[config.mk]
export PLATFORM = asap7
export DESIGN_NAME = mem_bus_arbiter
export DESIGN_NICKNAME = d
export VERILOG_FILES = /design/src/rtl/mem_bus_arbiter.sv
export SDC_FILE = /design/constraint.sdc
export NUM_CORES = 1
export LEC_CHECK = 0
export ABC_AREA = 1
export BUFFER_PORTS_ARGS = -buffer_cell BUFx4_ASAP7_75t_R
export CAP_MARGIN = 20
export CELL_PAD_IN_SITES_DETAIL_PLACEMENT = 1
export CELL_PAD_IN_SITES_GLOBAL_PLACEMENT = 2
export CORE_MARGIN = 2
export CORE_UTILIZATION = 31
export CORNER = BC
export DETAILED_ROUTE_END_ITERATION = 6
export PLACE_DENSITY = 0.85
export SLEW_MARGIN = 20
export SYNTH_ARGS = -nofsm -noshare
export SYNTH_HDL_FRONTEND = slang
export SYNTH_SLANG_ARGS = --single-unit
[constraint.sdc]
# times in ps, capacitances in fF
create_clock -name iClk -period 220 [get_ports iClk]
set_input_delay 66 -clock iClk [delete_from_list [all_inputs] [get_ports iClk]]
set_output_delay 66 -clock iClk [all_outputs]
set_load 0.5 [all_outputs]
[src/rtl/mem_bus_arbiter.sv]
// ---------------------------------------------------------------------------
// mem_bus_arbiter
//
// Shares one single-ported memory bus between the instruction fetch (IF)
// stage and the data load/store (ME) stage. Each cycle it picks one
// requester, registers that stage's command onto the bus and holds it until
// the memory acknowledges. It then returns a one-cycle ack with the read data
// to the stage that owned the bus. The stall outputs freeze each stage while
// its access is still outstanding.
//
// Parameters
//   ADDR_W      address width
//   DATA_W      data width; byte enables are DATA_W/8 wide
//   STARVE_MAX  number of consecutive ties IF may lose before it is forced
//               to win (1..15)
//   TIMEOUT     grant cycles without iMemAck before the access is aborted
//               (used only when ARB_TIMEOUT_EN is defined; >= 1)
//
// Optional feature macro
//   ARB_TIMEOUT_EN  when defined, a stuck access is aborted after TIMEOUT
//                   grant cycles and the owner gets an ack with err=1.
//                   When undefined, a grant is held until iMemAck and the
//                   err outputs are tied to 0.
//
// Ports
//   iClk, iRst                 clock, synchronous active-high reset
//   iIfReq/iIfAddr             IF read request and fetch address
//   oIfAck/oIfRData/oIfErr     IF completion pulse, fetched word, abort flag
//   oIfStall                   IF request still outstanding
//   iMeReq/iMeWe/iMeBe/
//   iMeAddr/iMeWData           ME request, store flag, byte enables,
//                              address and store data
//   oMeAck/oMeRData/oMeErr     ME completion pulse, load data, abort flag
//   oMeStall                   ME request still outstanding
//   oMemReq/oMemWe/oMemBe/
//   oMemAddr/oMemWData         registered bus command
//   iMemAck/iMemRData          bus completion and read data
// ---------------------------------------------------------------------------
module mem_bus_arbiter #(
   parameter int ADDR_W     = 32,
   parameter int DATA_W     = 32,
   parameter int STARVE_MAX = 4,
   parameter int TIMEOUT    = 255
) (
   input  logic                iClk,
   input  logic                iRst,
   input  logic                iIfReq,
   input  logic [ADDR_W-1:0]   iIfAddr,
   output logic                oIfAck,
   output logic [DATA_W-1:0]   oIfRData,
   output logic                oIfErr,
   output logic                oIfStall,
   input  logic                iMeReq,
   input  logic                iMeWe,
   input  logic [DATA_W/8-1:0] iMeBe,
   input  logic [ADDR_W-1:0]   iMeAddr,
   input  logic [DATA_W-1:0]   iMeWData,
   output logic                oMeAck,
   output logic [DATA_W-1:0]   oMeRData,
   output logic                oMeErr,
   output logic                oMeStall,
   output logic                oMemReq,
   output logic                oMemWe,
   output logic [DATA_W/8-1:0] oMemBe,
   output logic [ADDR_W-1:0]   oMemAddr,
   output logic [DATA_W-1:0]   oMemWData,
   input  logic                iMemAck,
   input  logic [DATA_W-1:0]   iMemRData
);

   localparam int BE_W = DATA_W / 8;

   typedef enum logic [1:0] {
      IDLE = 2'd0,
      G_IF = 2'd1,
      G_ME = 2'd2
   } state_t;

   state_t              state_q, state_d;
   logic [3:0]          starve_q, starve_d;
   logic                mem_req_q, mem_req_d;
   logic                mem_we_q, mem_we_d;
   logic [BE_W-1:0]     mem_be_q, mem_be_d;
   logic [ADDR_W-1:0]   mem_addr_q, mem_addr_d;
   logic [DATA_W-1:0]   mem_wdata_q, mem_wdata_d;
   logic                if_ack_q, if_ack_d;
   logic [DATA_W-1:0]   if_rdata_q, if_rdata_d;
   logic                me_ack_q, me_ack_d;
   logic [DATA_W-1:0]   me_rdata_q, me_rdata_d;

`ifdef ARB_TIMEOUT_EN
   // The timer only has to reach TIMEOUT-1: expiry is detected during the
   // last waiting grant cycle, not one cycle later.
   localparam int TIMER_W = (TIMEOUT < 2) ? 1 : $clog2(TIMEOUT);
   logic [TIMER_W-1:0]  timer_q, timer_d;
   logic                if_err_q, if_err_d;
   logic                me_err_q, me_err_d;
`else
   // Without the abort path the timeout length has no meaning.
   logic                timeout_unused;
   assign timeout_unused = (TIMEOUT > 0);
`endif

   logic if_elig;
   logic me_elig;
   logic if_forced;

   // A stage that is being acked this cycle still shows its old request, so
   // it is masked out to avoid servicing the same access twice. IF becomes
   // forced once it has lost STARVE_MAX ties in a row.
   always_comb begin
      if_elig   = iIfReq & ~if_ack_q;
      me_elig   = iMeReq & ~me_ack_q;
      if_forced = if_elig & (starve_q == 4'(STARVE_MAX));
   end

   // Next-state logic. In IDLE, ME wins ties because it carries the older
   // instruction, unless IF has starved long enough to be forced. IF only
   // wins unforced when ME shows no request at all, even a masked one, so a
   // stage renewing right after its ack keeps its turn. In a grant state the
   // command is frozen until iMemAck (or expiry) returns the FSM to IDLE and
   // raises the owner's ack for exactly one cycle.
   always_comb begin
      state_d     = state_q;
      starve_d    = starve_q;
      mem_req_d   = mem_req_q;
      mem_we_d    = mem_we_q;
      mem_be_d    = mem_be_q;
      mem_addr_d  = mem_addr_q;
      mem_wdata_d = mem_wdata_q;
      if_ack_d    = 1'b0;
      me_ack_d    = 1'b0;
      if_rdata_d  = if_rdata_q;
      me_rdata_d  = me_rdata_q;
`ifdef ARB_TIMEOUT_EN
      timer_d     = '0;
      if_err_d    = if_err_q;
      me_err_d    = me_err_q;
`endif
      case (state_q)
         IDLE: begin
            if (me_elig && !if_forced) begin
               state_d     = G_ME;
               mem_req_d   = 1'b1;
               mem_we_d    = iMeWe;
               mem_be_d    = iMeBe;
               mem_addr_d  = iMeAddr;
               mem_wdata_d = iMeWData;
               if (if_elig) begin
                  starve_d = starve_q + 4'd1;
               end
            end else if (if_elig && (!iMeReq || if_forced)) begin
               state_d     = G_IF;
               mem_req_d   = 1'b1;
               mem_we_d    = 1'b0;
               mem_be_d    = '1;
               mem_addr_d  = iIfAddr;
               mem_wdata_d = '0;
               starve_d    = '0;
            end
         end
         G_IF, G_ME: begin
            if (iMemAck) begin
               state_d   = IDLE;
               mem_req_d = 1'b0;
               if (state_q == G_IF) begin
                  if_ack_d   = 1'b1;
                  if_rdata_d = iMemRData;
               end else begin
                  me_ack_d   = 1'b1;
                  me_rdata_d = mem_we_q ? '0 : iMemRData;
               end
`ifdef ARB_TIMEOUT_EN
               if_err_d = (state_q == G_IF) ? 1'b0 : if_err_q;
               me_err_d = (state_q == G_ME) ? 1'b0 : me_err_q;
`endif
            end
`ifdef ARB_TIMEOUT_EN
            else if (timer_q == TIMER_W'(TIMEOUT - 1)) begin
               state_d   = IDLE;
               mem_req_d = 1'b0;
               if (state_q == G_IF) begin
                  if_ack_d   = 1'b1;
                  if_rdata_d = '0;
                  if_err_d   = 1'b1;
               end else begin
                  me_ack_d   = 1'b1;
                  me_rdata_d = '0;
                  me_err_d   = 1'b1;
               end
            end else begin
               timer_d = timer_q + TIMER_W'(1);
            end
`endif
         end
         default: begin
            state_d   = IDLE;
            mem_req_d = 1'b0;
         end
      endcase
   end

   // State register. Reset abandons any access in flight: the bus request
   // drops on the next edge and no ack is produced for it.
   always_ff @(posedge iClk) begin
      if (iRst) begin
         state_q     <= IDLE;
         starve_q    <= '0;
         mem_req_q   <= 1'b0;
         mem_we_q    <= 1'b0;
         mem_be_q    <= '0;
         mem_addr_q  <= '0;
         mem_wdata_q <= '0;
         if_ack_q    <= 1'b0;
         if_rdata_q  <= '0;
         me_ack_q    <= 1'b0;
         me_rdata_q  <= '0;
`ifdef ARB_TIMEOUT_EN
         timer_q     <= '0;
         if_err_q    <= 1'b0;
         me_err_q    <= 1'b0;
`endif
      end else begin
         state_q     <= state_d;
         starve_q    <= starve_d;
         mem_req_q   <= mem_req_d;
         mem_we_q    <= mem_we_d;
         mem_be_q    <= mem_be_d;
         mem_addr_q  <= mem_addr_d;
         mem_wdata_q <= mem_wdata_d;
         if_ack_q    <= if_ack_d;
         if_rdata_q  <= if_rdata_d;
         me_ack_q    <= me_ack_d;
         me_rdata_q  <= me_rdata_d;
`ifdef ARB_TIMEOUT_EN
         timer_q     <= timer_d;
         if_err_q    <= if_err_d;
         me_err_q    <= me_err_d;
`endif
      end
   end

   // Outputs are straight from the registers; only the stalls are
   // combinational so a stage is released in the same cycle as its ack.
   assign oIfAck    = if_ack_q;
   assign oIfRData  = if_rdata_q;
   assign oIfStall  = iIfReq & ~if_ack_q;
   assign oMeAck    = me_ack_q;
   assign oMeRData  = me_rdata_q;
   assign oMeStall  = iMeReq & ~me_ack_q;
   assign oMemReq   = mem_req_q;
   assign oMemWe    = mem_we_q;
   assign oMemBe    = mem_be_q;
   assign oMemAddr  = mem_addr_q;
   assign oMemWData = mem_wdata_q;
`ifdef ARB_TIMEOUT_EN
   assign oIfErr    = if_err_q;
   assign oMeErr    = me_err_q;
`else
   assign oIfErr    = 1'b0;
   assign oMeErr    = 1'b0;
`endif

endmodule

* Word level (Yosys, flattened, before mapping)
Cells that the tools add are included.
Storage, ports and cells: register bits 142, input bits 138, output and inout bits 140, logic and storage cells 62
Operators by class: add/subtract/negate cells 1, equality and inequality tests 6, muxes and demuxes 22, bitwise operators 8, reductions and logical operators 14
Operators with widths (number):
- two-way mux 32 bit | 5
- two-way mux 4 bit | 5
- AND reduction 3 bit | 3
- two-way mux 1 bit | 7
- two-way mux 2 bit | 3
- NOT 1 bit | 5
- adder 4 x 1 -> 4 bit (second input constant) | 1
- equality test 4 x 3 -> 1 bit (second input constant) | 1
- != test 2 bit (second input constant) | 2
- case mux 2 bit (2 select lines) | 1
- AND reduction 2 bit | 2
- AND 1 bit | 3
- != test 3 bit (second input constant) | 1
- OR reduction 3 bit | 1
- equality test 2 x 1 -> 1 bit (second input constant) | 1
- equality test 2 bit (second input constant) | 1
- logical AND 1 bit | 2
- zero test 1 bit | 2
- zero test 2 bit | 1
- case mux 1 bit (2 select lines) | 1
- nonzero test 2 bit | 1
- OR reduction 2 bit | 1
- logical OR 1 bit | 1

* Depth between registers and ports, before layout
Gate-level depths: netlist (run 1).
word-level depth 8, mapped depth 8, gate-level depth less buffers 8

* Least setup slack after synthesis (run 1)
No wires, ideal clock.
path type input -> output, from input port iMeReq, to output port oMeStall, data arrival time 144.4 ps, required time 154.0 ps, slack 9.6 ps, stages on the path 3, buffers on the path 1, cell sequence NAND2x1 INVx1 BUFx2
Between the ends: word-level cells in the longest chain between the ends 1
Ends and longest elaborated chain:
- from (decl) | RTL line 53 | input logic iMeReq,
- AND 1 bit | RTL line 250 | assign oMeStall = iMeReq & ~me_ack_q;
- to (decl) | RTL line 61 | output logic oMeStall,
No other way between the ends.

* Worst setup path in the final report (run 1)
from register me_ack_q, in the netlist oMeAck, to output port oMeStall
Between the ends: word-level cells in the longest chain between the ends 2
Ends and longest elaborated chain:
- from (decl) | RTL line 88 | logic me_ack_q, me_ack_d;
- from (signal assigned) | RTL line 233 | me_ack_q <= me_ack_d;
- NOT 1 bit | RTL line 250
- AND 1 bit | RTL line 250
No other way between the ends.

==> results of run 1 <==
-- per-layer routing --
layer  global-route usage  vias up  wire [µm]
M5                 0.0487        6        316
M1                      -     3111          -
M7                      0        -          0
M3                  0.141      440       1330
M6                      0        0          0
M4                 0.0484      200        372
M2                  0.136     3969        997
-- power by group --
part,switching (mW),total [mW],internal (mW)
combinational,0.296,0.631,0.336
sequential,0.0387,1.12,1.08
clock,0.438,1.26,0.826
-- cell usage after synthesis, drive strengths merged --
cell	number	area, µm²
AO32	32	3.73
AND3	1	0.0875
TIELO	1	0.0437
AO21	32	2.80
NAND3	33	5.29
BUF	60	4.65
NAND2	82	7.29
XOR2	2	0.321
OA21	6	0.612
OAI21	7	0.816
AND2	1	0.0875
AOI211	32	5.60
NOR3	2	0.321
DFFHQN	142	41.4
AOI21	75	8.75
INV	179	7.86
OA211	32	3.73
NOR2	76	6.71
-- placed cells by master, fill, tap and decap left out --
master	count
BUFx4	274
INVx1	175
DFFHQNx1	142
NAND2x1	78
AOI21x1	75
NOR2x1	74
NAND3x1	33
OA211x2	32
AO32x1	32
AO21x1	32
AOI211x1	32
BUFx6f	28
BUFx3	28
BUFx10	16
OAI21x1	7
OA21x2	6
BUFx24	5
INVx2	4
NAND2x2	4
NOR3x1	2
NOR2x2	2
XOR2x2	2
TIELOx1	2
BUFx12	2
CKINVDCx5p33	2
INVx5	2
AND2x2	1
AND3x1	1
BUFx4f	1
BUFx2	1
INVx3	1
-- per-stage QoR --
| step | instances | utilization | TNS (ps) | worst slack, ps |
|---|---|---|---|---|
| after CTS | 1224 | 0.449 | 0 | 2.31 |
| after global routing | 1226 | 0.450 | -1.62 | -1.36 |
| after global placement | 1190 | 0.425 | -5.70 | -2.10 |
| after floorplan | 796 | - | 0 | 9.57 |
| after detailed placement | 1190 | 0.425 | -8.35 | -2.83 |
| final | 1226 | 0.450 | 0 | 8.93 |
-- state kept, by name, indices dropped and copies added, names as in the netlist --
name	flops
oMeAck	1
oMemBe	4
oIfAck	1
oMemReq	1
oMemWData	32
oMeRData	32
oMemWe	1
starve_q	4
oIfRData	32
state_q	2
oMemAddr	32
-- timing repair --
item                                   in CTS  in global routing
setup buffers                               3                  2
endpoints found under the hold margin       0                  0
setup endpoints to repair                   2                  2
gates cloned                                0                  0
resized for setup                           4                  3
pin swaps                                   2                  2
-- area by class of cell --
| class | instances | share of cell area |
|---|---|---|
| clock buffers | 26 | 0.0440 |
| clock inverters | 5 | 0.00651 |
| inverters | 179 | 0.0559 |
| multi-input cells | 413 | 0.328 |
| flip-flops and latches | 142 | 0.294 |
| well taps | 130 | 0.0269 |
| tie cells | 2 | 0.000620 |
| repair buffers | 329 | 0.244 |
-- critical path, cell delays in order, from the launching register on --
cell	delay, ps
DFFHQNx1	45
NAND2x2	15
INVx2	8
BUFx6f	13
-- path summary, 6_finish.rpt --
check / from / endpoint / slack, ps / cells after the start
worst max-delay path: oMeAck$_SDFF_PP0_ / oMeStall / 9 / 3
worst min-delay path: iMeBe[3] / oMemBe[3]$_SDFFE_PP0P_ / 21 / 2
worst max register to register: oIfAck$_SDFF_PP0_ / oMemWData[31]$_SDFFE_PP0P_ / 29 / 8
worst min register to register: oMemReq$_SDFFE_PP0P_ / oMemReq$_SDFFE_PP0P_ / 44 / 3
-- logic make-up (layout without fill, tap and decap cells) --
family,Yosys count,count (layout),synth area share
other cells,1,2,0.000437
compound gates,216,216,0.260
xor+xnor,2,2,0.00320
buf+inv,239,539,0.125
flops,142,142,0.414
simple gates,195,195,0.198
==> metrics.md, run 1 <==
| Metric | Value |
|---|---|
| Routed Wire Length | approximately 3 mm |
| Startpoint Class | flop |
| Seq. cell area | just over 40 µm² |
| Htree depth | 4 |
| Tot Pwr | 3.01 mW |
| Core Region | approximately 310 µm² |
| Mapped Avg Cell Area | 0.126 µm² |
| Via Count | about 7700 |
| # hold bufs at CTS | 0 |
| Max Fclk | ~4700 MHz |
| Synth Register Bits | around 140 |
| Period minus WS final | 211 ps |
| DR iter-0 viols | approximately 100 |
| Fillers | 1978 |
| Measured slew at the worst slew-check pin | between 80 and 90 ps |
| Pwr/cell area | approximately 21000 nW/µm² |
| Pleak | ~86 nW |
| Drt drc | 0 |
| GR Overflow Total | 0 |
| Critical Path AT | around 150 ps |
| Setup violations, final | 0 |
| Final Hold Fails | 0 |
| Tot GR Track Use | 0.0756 |
| Clock Latency Late Sink | 64 ps |
| Clock transition at path regs | between 15 and 20 ps |
| Synth cell types | 24 |
| Kind of end point of the critical path | primary output |
| Post-DRT Antenna Nets | 0 |
| Relative slew slack | 0.739 |
| CTS Sinks | ~140 |
| Die width | ~22 µm |
| Die area | 483 µm² |
| I/O pins | between 200 and 300 |
| Final Cycle Share | 0.959 |
| MaxCap Viol Count | 0 |
| HPWL after DPL | ~2.4 mm |
| CTS tree | built |
| Placed Instance Area | 133 µm² |
| Via density per instance | approximately 6.3 |
| Final max-slew violation count | 0 |
| IO Port Bufs | ~280 |
| Status | finished, final reports clean |
| Min-delay worst type | input port to flop |
| Footprint of the multi-input gates | around 46 µm² |
| Clock Skews | 4.04 ps |
| Area growth, synth to finish | 40.9% |
| Vias in the first global route | between 7000 and 8000 |
| Worst EP required | roughly 150 ps |
| Share of post-route cells with drive strength above 1 | 0.375 |
| VDD IR max | ~0.0078 V |
| Initial core utilization | 0.319 |
| Antenna fix cells | 0 |
| Total CTS buffers | 17 |
| Sequential area share after synthesis | 0.414 |
| GPL Wtd Cong | about 0.55 |
| CTS Root Cell | BUFx4 |
| First-pass GRT wire length | around 4.5 mm |
| WS Path Type | flop to primary output |
| Syn Std Cell Area | about 100 µm² |
| Row count | between 60 and 70 |
| Avg WL per Cell | approximately 2.5 µm |
| DRT Pass-1 Iters | 4 |
| Chip height | between 20 and 25 µm |
| Worst hold slack | about 21 ps |
| Ys Warns | 1 |
| Worst-path maximum fanout | 2 |
| Cell area after layout | around 140 µm² |
| RSZ-0062 raised after global routing | true |
| Pin count of the biggest net entering global routing | 33 |
| Nets | roughly 1200 |
| Mapped Cells | 795 |
| Worst-case clock buffer depth | 2 |
Note: power is estimated with default switching activity, not from simulation.
==> run 2: changes to the inputs <==
Settings changed: CORE_UTILIZATION 31 to 34, PLACE_DENSITY 0.85 to 0.92.
Clock period 220 ps to 263 ps, I/O delays scaled along.
==> run 2 against run 1 <==
  * Worst setup slack gained 3.5 ps
  * First-iteration DRC count grew 12%
  * Critical path depth is the same
  * Clock power shrank 25%
  * Die area shrank 7.3%
  * Power shrank 21%
  * Global-route usage grew 0.32 points
  * Utilization grew 3.0 points
  * Final area shrank 2.9%
  * Clock skew grew 1.3 ps
  * Largest cell class unchanged
==> metrics.md, run 2 (synthesized netlist as in run 1, its figures left out) <==
| Metric | Value |
|---|---|
| Worst EP required | 184 ps |
| Combinational share of power | 0.211 |
| Post-DRT Antenna Nets | 0 |
| Final max-slew violation count | 0 |
| Critical Path AT | approximately 170 ps |
| IO Port Bufs | 275 |
| Worst Hold End | oMeRData[31]$_SDFFE_PP0P_ |
| CTS Sinks | between 100 and 150 |
| Setup violations, final | 0 |
| M3 wire len | 1.25 mm |
| Area growth, synth to finish | 36.7% |
| First-pass GRT wire length | ~4.4 mm |
| Worst Hold Depth | 2 |
| Core Region | around 290 µm² |
| Fillers | 1937 |
| CTS resizes | 0 |
| Routed Wire Length | ~3.0 mm |
| Sw Share | 0.267 |
| Via density per instance | between 6 and 7 |
| RR Endpoint | starve_q[3]$_SDFFE_PP0P_ |
| # hold bufs at CTS | 0 |
| Worst Reg2Reg Path Length in Cells | 7 |
| Sequential share of power | 0.392 |
| Fin util | 0.479 |
| CTS Root Cell | BUFx4 |
| Pin count of the biggest net entering global routing | 42 |
| Pwr/cell area | between 15000 and 20000 nW/µm² |
| Clock Latency Late Sink | approximately 64 ps |
| Max Fclk | 3990 MHz |
| I/O pins | approximately 280 |
| Reg2reg setup slack | around 50 ps |
| DRT Pass-1 Iters | 4 |
| Die width | about 21 µm |
| MaxCap Viol Count | 0 |
| Min-delay worst type | input port to flop |
| GR Overflow Total | 0 |
| Most frequent cells in the layout | BUFx4, INVx1, DFFHQNx1 |
| Clock Skews | around 5.3 ps |
| Pleak | roughly 82 nW |
| Htree depth | 4 |
| Wire length on M2 | 1.03 mm |
| Reg2Reg Launch Point | oMeAck$_SDFF_PP0_ |
| Clock group share of total power | 0.398 |
| Drt drc | 0 |
| HPWL after DPL | ~2.3 mm |
| VDD IR max | 0.00627 V |
| Status | finished, final reports clean |
| M4 wire len | between 300 and 400 µm |
| WS Path Type | flop to primary output |
| Measured slew at the worst slew-check pin | 136 ps |
| Commonest non-fill, non-tap cell in the layout | BUFx4 |
| Final Hold Fails | 0 |
| CTS tree | built |
| Setup bufs post-CTS | 0 |
| Die area | between 400 and 500 µm² |
| Period minus WS final | approximately 250 ps |
| Final Cycle Share | 0.953 |
| Worst-case clock buffer depth | 2 |
| Antenna fix cells | 0 |
| Worst-path maximum fanout | 4 |
| Relative slew slack | 0.574 |
| Tot GR Track Use | 0.0788 |
| Row count | 62 |
| Switching power | ~640 µW |
| Sum Neg Setup Slack | 0 ps |
| DR iter-0 viols | ~110 |
| Startpoint Class | flop |
| RSZ-0062 raised after global routing | false |
| Initial core utilization | 0.350 |
| Via Count | a little under 8000 |
| Total CTS buffers | 17 |
| Clock transition at path regs | roughly 12 ps |
| Nets | between 1000 and 1500 |
| Vias in the first global route | about 7600 |
| Hold path start | iMemRData[31] |
| GPL Wtd Cong | 0.550 |
| Pint | approximately 1.7 mW |
| Avg WL per Cell | approximately 2.5 µm |
| Share of post-route cells with drive strength above 1 | 0.358 |
| Chip height | ~21 µm |
| Kind of end point of the critical path | primary output |
## run 2: changes by cell type in the layout (fill, tap and decap cells not counted)
| cell | delta |
|---|---|
| BUFx12 | -1 |
| NAND2x2 | -1 |
| NAND2x1 | +1 |
| BUFx3 | -12 |
| BUFx4f | +2 |
| INVx3 | +2 |
| INVx5 | -1 |
| BUFx6f | -16 |
| INVx2 | -2 |
| BUFx24 | -2 |
| BUFx4 | +2 |
| INVx1 | +2 |
| INVx6 | +1 |
## run 2: area by class of cell
type	instances	area, µm²	area share
Inverter	179	7.86	0.0574
Clock buffer	25	5.34	0.0390
Timing Repair Buffer	303	31.2	0.228
Clock inverter	7	1.08	0.00788
Sequential cell	142	41.4	0.303
Multi-Input combinational cell	413	46.3	0.338
Tie cell	2	0.0875	0.000639
Tap cell	124	3.62	0.0264
## run 2: per-layer routing
layer,part of all wire,track usage,vias to the layer above
M1,-,-,3060
M2,0.35,0.148,4006
M3,0.42,0.142,480
M4,0.13,0.0524,211
M5,0.098,0.0489,4
M6,0,0,2
M7,0,0,-
## run 2: worst max-delay path, stage by stage, from the launching register on
cell and delay, ps:
DFFHQNx1 42, NAND2x1 27, INVx1 15, BUFx4 22
## run 2: worst max path at each step
stage | cells past startpoint | slack (ps) | from | end
finish | 3 | 12 | oMeAck$_SDFF_PP0_ | oMeStall
global route | 3 | 5 | oMeAck$_SDFF_PP0_ | oMeStall
CTS | 3 | 10 | oMeAck$_SDFF_PP0_ | oMeStall
detailed placement | 8 | 19 | iMeReq | oMemAddr[1]$_SDFFE_PP0P_
global placement | 8 | 22 | iIfReq | oMemAddr[1]$_SDFFE_PP0P_
floorplan | 3 | 27 | iMeReq | oMeStall
## run 2: power groups by stage
| stage | registers (mW) | logic [mW] | clock network [mW] |
|---|---|---|---|
| final | 0.935 | 0.503 | 0.949 |
| after global routing | 0.937 | 0.530 | 0.989 |
| after CTS | 0.935 | 0.511 | 0.964 |
| after detailed placement | 0.960 | 0.508 | 0 |
| after global placement | 0.959 | 0.506 | 0 |
| after floorplan | 0.956 | 0.289 | 0 |
## run 2: metrics by stage
stage / instance area, µm² / std cells / hold slack (ps) / power (mW) / setup WS (ps)
2_1_floorplan: 100 / 796 / 42.5 / 1.25 / 26.8
3_3_place_gp: 130 / 1163 / 43.7 / 1.46 / 22.4
3_5_place_dp: 130 / 1163 / 43.7 / 1.47 / 19.4
4_1_cts: 137 / 1195 / 33.6 / 2.41 / 9.79
5_1_grt: 137 / 1195 / 31.7 / 2.46 / 4.82
6_report: 137 / 1195 / 35.7 / 2.39 / 12.5
==> run 3: changes to the inputs <==
Settings changed: CORE_ASPECT_RATIO from default to 0.5.
==> run 3 against run 2 <==
  * Non-clock buffer count shrank 6
  * Flip-flop and latch count is the same
  * Critical endpoint unchanged
  * Largest power group unchanged
  * Clock skew grew 1.8 ps
  * Register-to-register slack gained 8 ps
  * Clock power grew 29%
  * Combinational power is essentially flat
  * Worst setup slack gained 7.9 ps
  * Fmax grew 3.3%
  * Largest cell class unchanged
==> metrics.md, run 3 (synthesized netlist as in run 1, its figures left out) <==
| Metric | Value |
|---|---|
| Status | finished, final reports clean |
| Final Cycle Share | 0.923 |
| Commonest non-fill, non-tap cell in the layout | BUFx4 |
| Period minus WS final | 243 ps |
| # hold bufs at CTS | 0 |
| Nets | 1190 |
| Initial core utilization | 0.348 |
| Tot GR Track Use | 0.0784 |
| Area growth, synth to finish | 36.5% |
| Final max-slew violation count | 0 |
| Via Count | about 7700 |
| Startpoint Class | flop |
| WS Path Type | flop to primary output |
| Measured slew at the worst slew-check pin | approximately 140 ps |
| Most frequent cells in the layout | BUFx4, INVx1, DFFHQNx1 |
| Drt drc | 0 |
| CTS tree | built |
| Pin count of the biggest net entering global routing | 65 |
| Vias in the first global route | 7966 |
| Core Region | around 290 µm² |
| Die area | approximately 460 µm² |
| GPL Wtd Cong | 0.564 |
| Reg2Reg Launch Point | starve_q[1]$_SDFFE_PP0P_ |
| First-pass GRT wire length | 4.46 mm |
| Worst setup path start | oMeAck$_SDFF_PP0_ |
| Min-delay worst type | input port to flop |
| Fillers | about 1900 |
| RR Endpoint | oMemAddr[11]$_SDFFE_PP0P_ |
| I/O pins | approximately 280 |
| Setup violations, final | 0 |
| Post-DRT Antenna Nets | 0 |
| Pwr/cell area | around 19000 nW/µm² |
| Avg WL per Cell | 2.56 µm |
| Total CTS buffers | 17 |
| RSZ-0062 raised after global routing | false |
| Routed Wire Length | 2.95 mm |
| Final Hold Fails | 0 |
| DRT Pass-1 Iters | 4 |
| Relative slew slack | 0.569 |
| Via density per instance | 6.70 |
| CTS Root Cell | BUFx8 |
| Pleak | approximately 84 nW |
| Worst Hold Depth | 3 |
| Clock Skews | between 7 and 8 ps |
| Worst Hold End | oMemAddr[3]$_SDFFE_PP0P_ |
| Worst EP required | 184 ps |
| GR Overflow Total | 0 |
| Setup bufs post-CTS | 0 |
| Clock Latency Late Sink | roughly 61 ps |
| Clock transition at path regs | 10 ps |
| Critical Path AT | approximately 160 ps |
| Worst-path maximum fanout | 4 |
| Antenna fix cells | 0 |
| Max Fclk | between 4000 and 5000 MHz |
| Htree depth | 4 |
| Kind of end point of the critical path | primary output |
| Chip height | roughly 16 µm |
| Hold path start | iMeAddr[3] |
| IO Port Bufs | roughly 280 |
| Tot Pwr | between 2 and 3 mW |
| VDD IR max | roughly 0.0055 V |
| Worst Reg2Reg Path Length in Cells | 7 |
| Die width | around 28 µm |
| CTS resizes | 0 |
| Reg2reg setup slack | 58 ps |
| Seq. cell area | ~41 µm² |
| Worst-case clock buffer depth | 2 |
| Row count | 44 |
| Share of post-route cells with drive strength above 1 | 0.353 |
| Footprint of the multi-input gates | 46.3 µm² |
| Sum Neg Setup Slack | 0 ps |
| CTS Sinks | between 100 and 150 |
| MaxCap Viol Count | 0 |
| HPWL after DPL | about 2.3 mm |
| DR iter-0 viols | about 140 |
run 3: report_power, final:
group | internal (mW) | switching [mW]
combinational | 0.258 | 0.242
clock | 0.829 | 0.389
sequential | 0.905 | 0.0328
total | 1.99 | 0.664
run 3: stage by stage:
| step | setup slack (ps) | hold WS [ps] | std cells | util | cell area, µm² |
|---|---|---|---|---|---|
| 2_1_floorplan | 26.8 | 42.5 | 796 | - | 100 |
| 3_3_place_gp | 22.6 | 43.6 | 1121 | 0.448 | 129 |
| 3_5_place_dp | 17.8 | 43.8 | 1121 | 0.448 | 129 |
| 6_report | 20.4 | 38.9 | 1151 | 0.476 | 137 |
| 4_1_cts | 17.0 | 35.0 | 1151 | 0.476 | 137 |
| 5_1_grt | 11.8 | 36.5 | 1151 | 0.476 | 137 |
run 3: how the worst max path moves through the flow:
stage,slack [ps],to
after floorplan,27,oMeStall
after global placement,23,oMemAddr[10]$_SDFFE_PP0P_
after detailed placement,18,oMemAddr[10]$_SDFFE_PP0P_
after CTS,17,oMeStall
after global routing,12,oMeStall
final,20,oMeStall
run 3: per-layer routing:
metal | up-vias | share of wire | routed length (µm) | track usage
M7 | - | 0 | 0 | 0
M6 | 0 | 0 | 0 | 0
M5 | 0 | 0.14 | 406 | 0.0645
M4 | 279 | 0.069 | 204 | 0.0304
M3 | 399 | 0.48 | 1420 | 0.160
M2 | 3987 | 0.31 | 917 | 0.131
M1 | 3046 | - | - | -
run 3: final cells by class:
class                      instances  share of cell area
tie                                2            0.000640
sequential                       142               0.303
clock buffer                      25              0.0550
tap                               88              0.0188
inverter                         179              0.0575
clock inverter                     5             0.00288
timing repair buffer             297               0.224
multi-input combinational        413               0.338
run 3: critical path: stages, from the launching register on:
cell,delay (ps)
DFFHQNx1,41
NAND2x1,27
INVx1,15
BUFx4,23
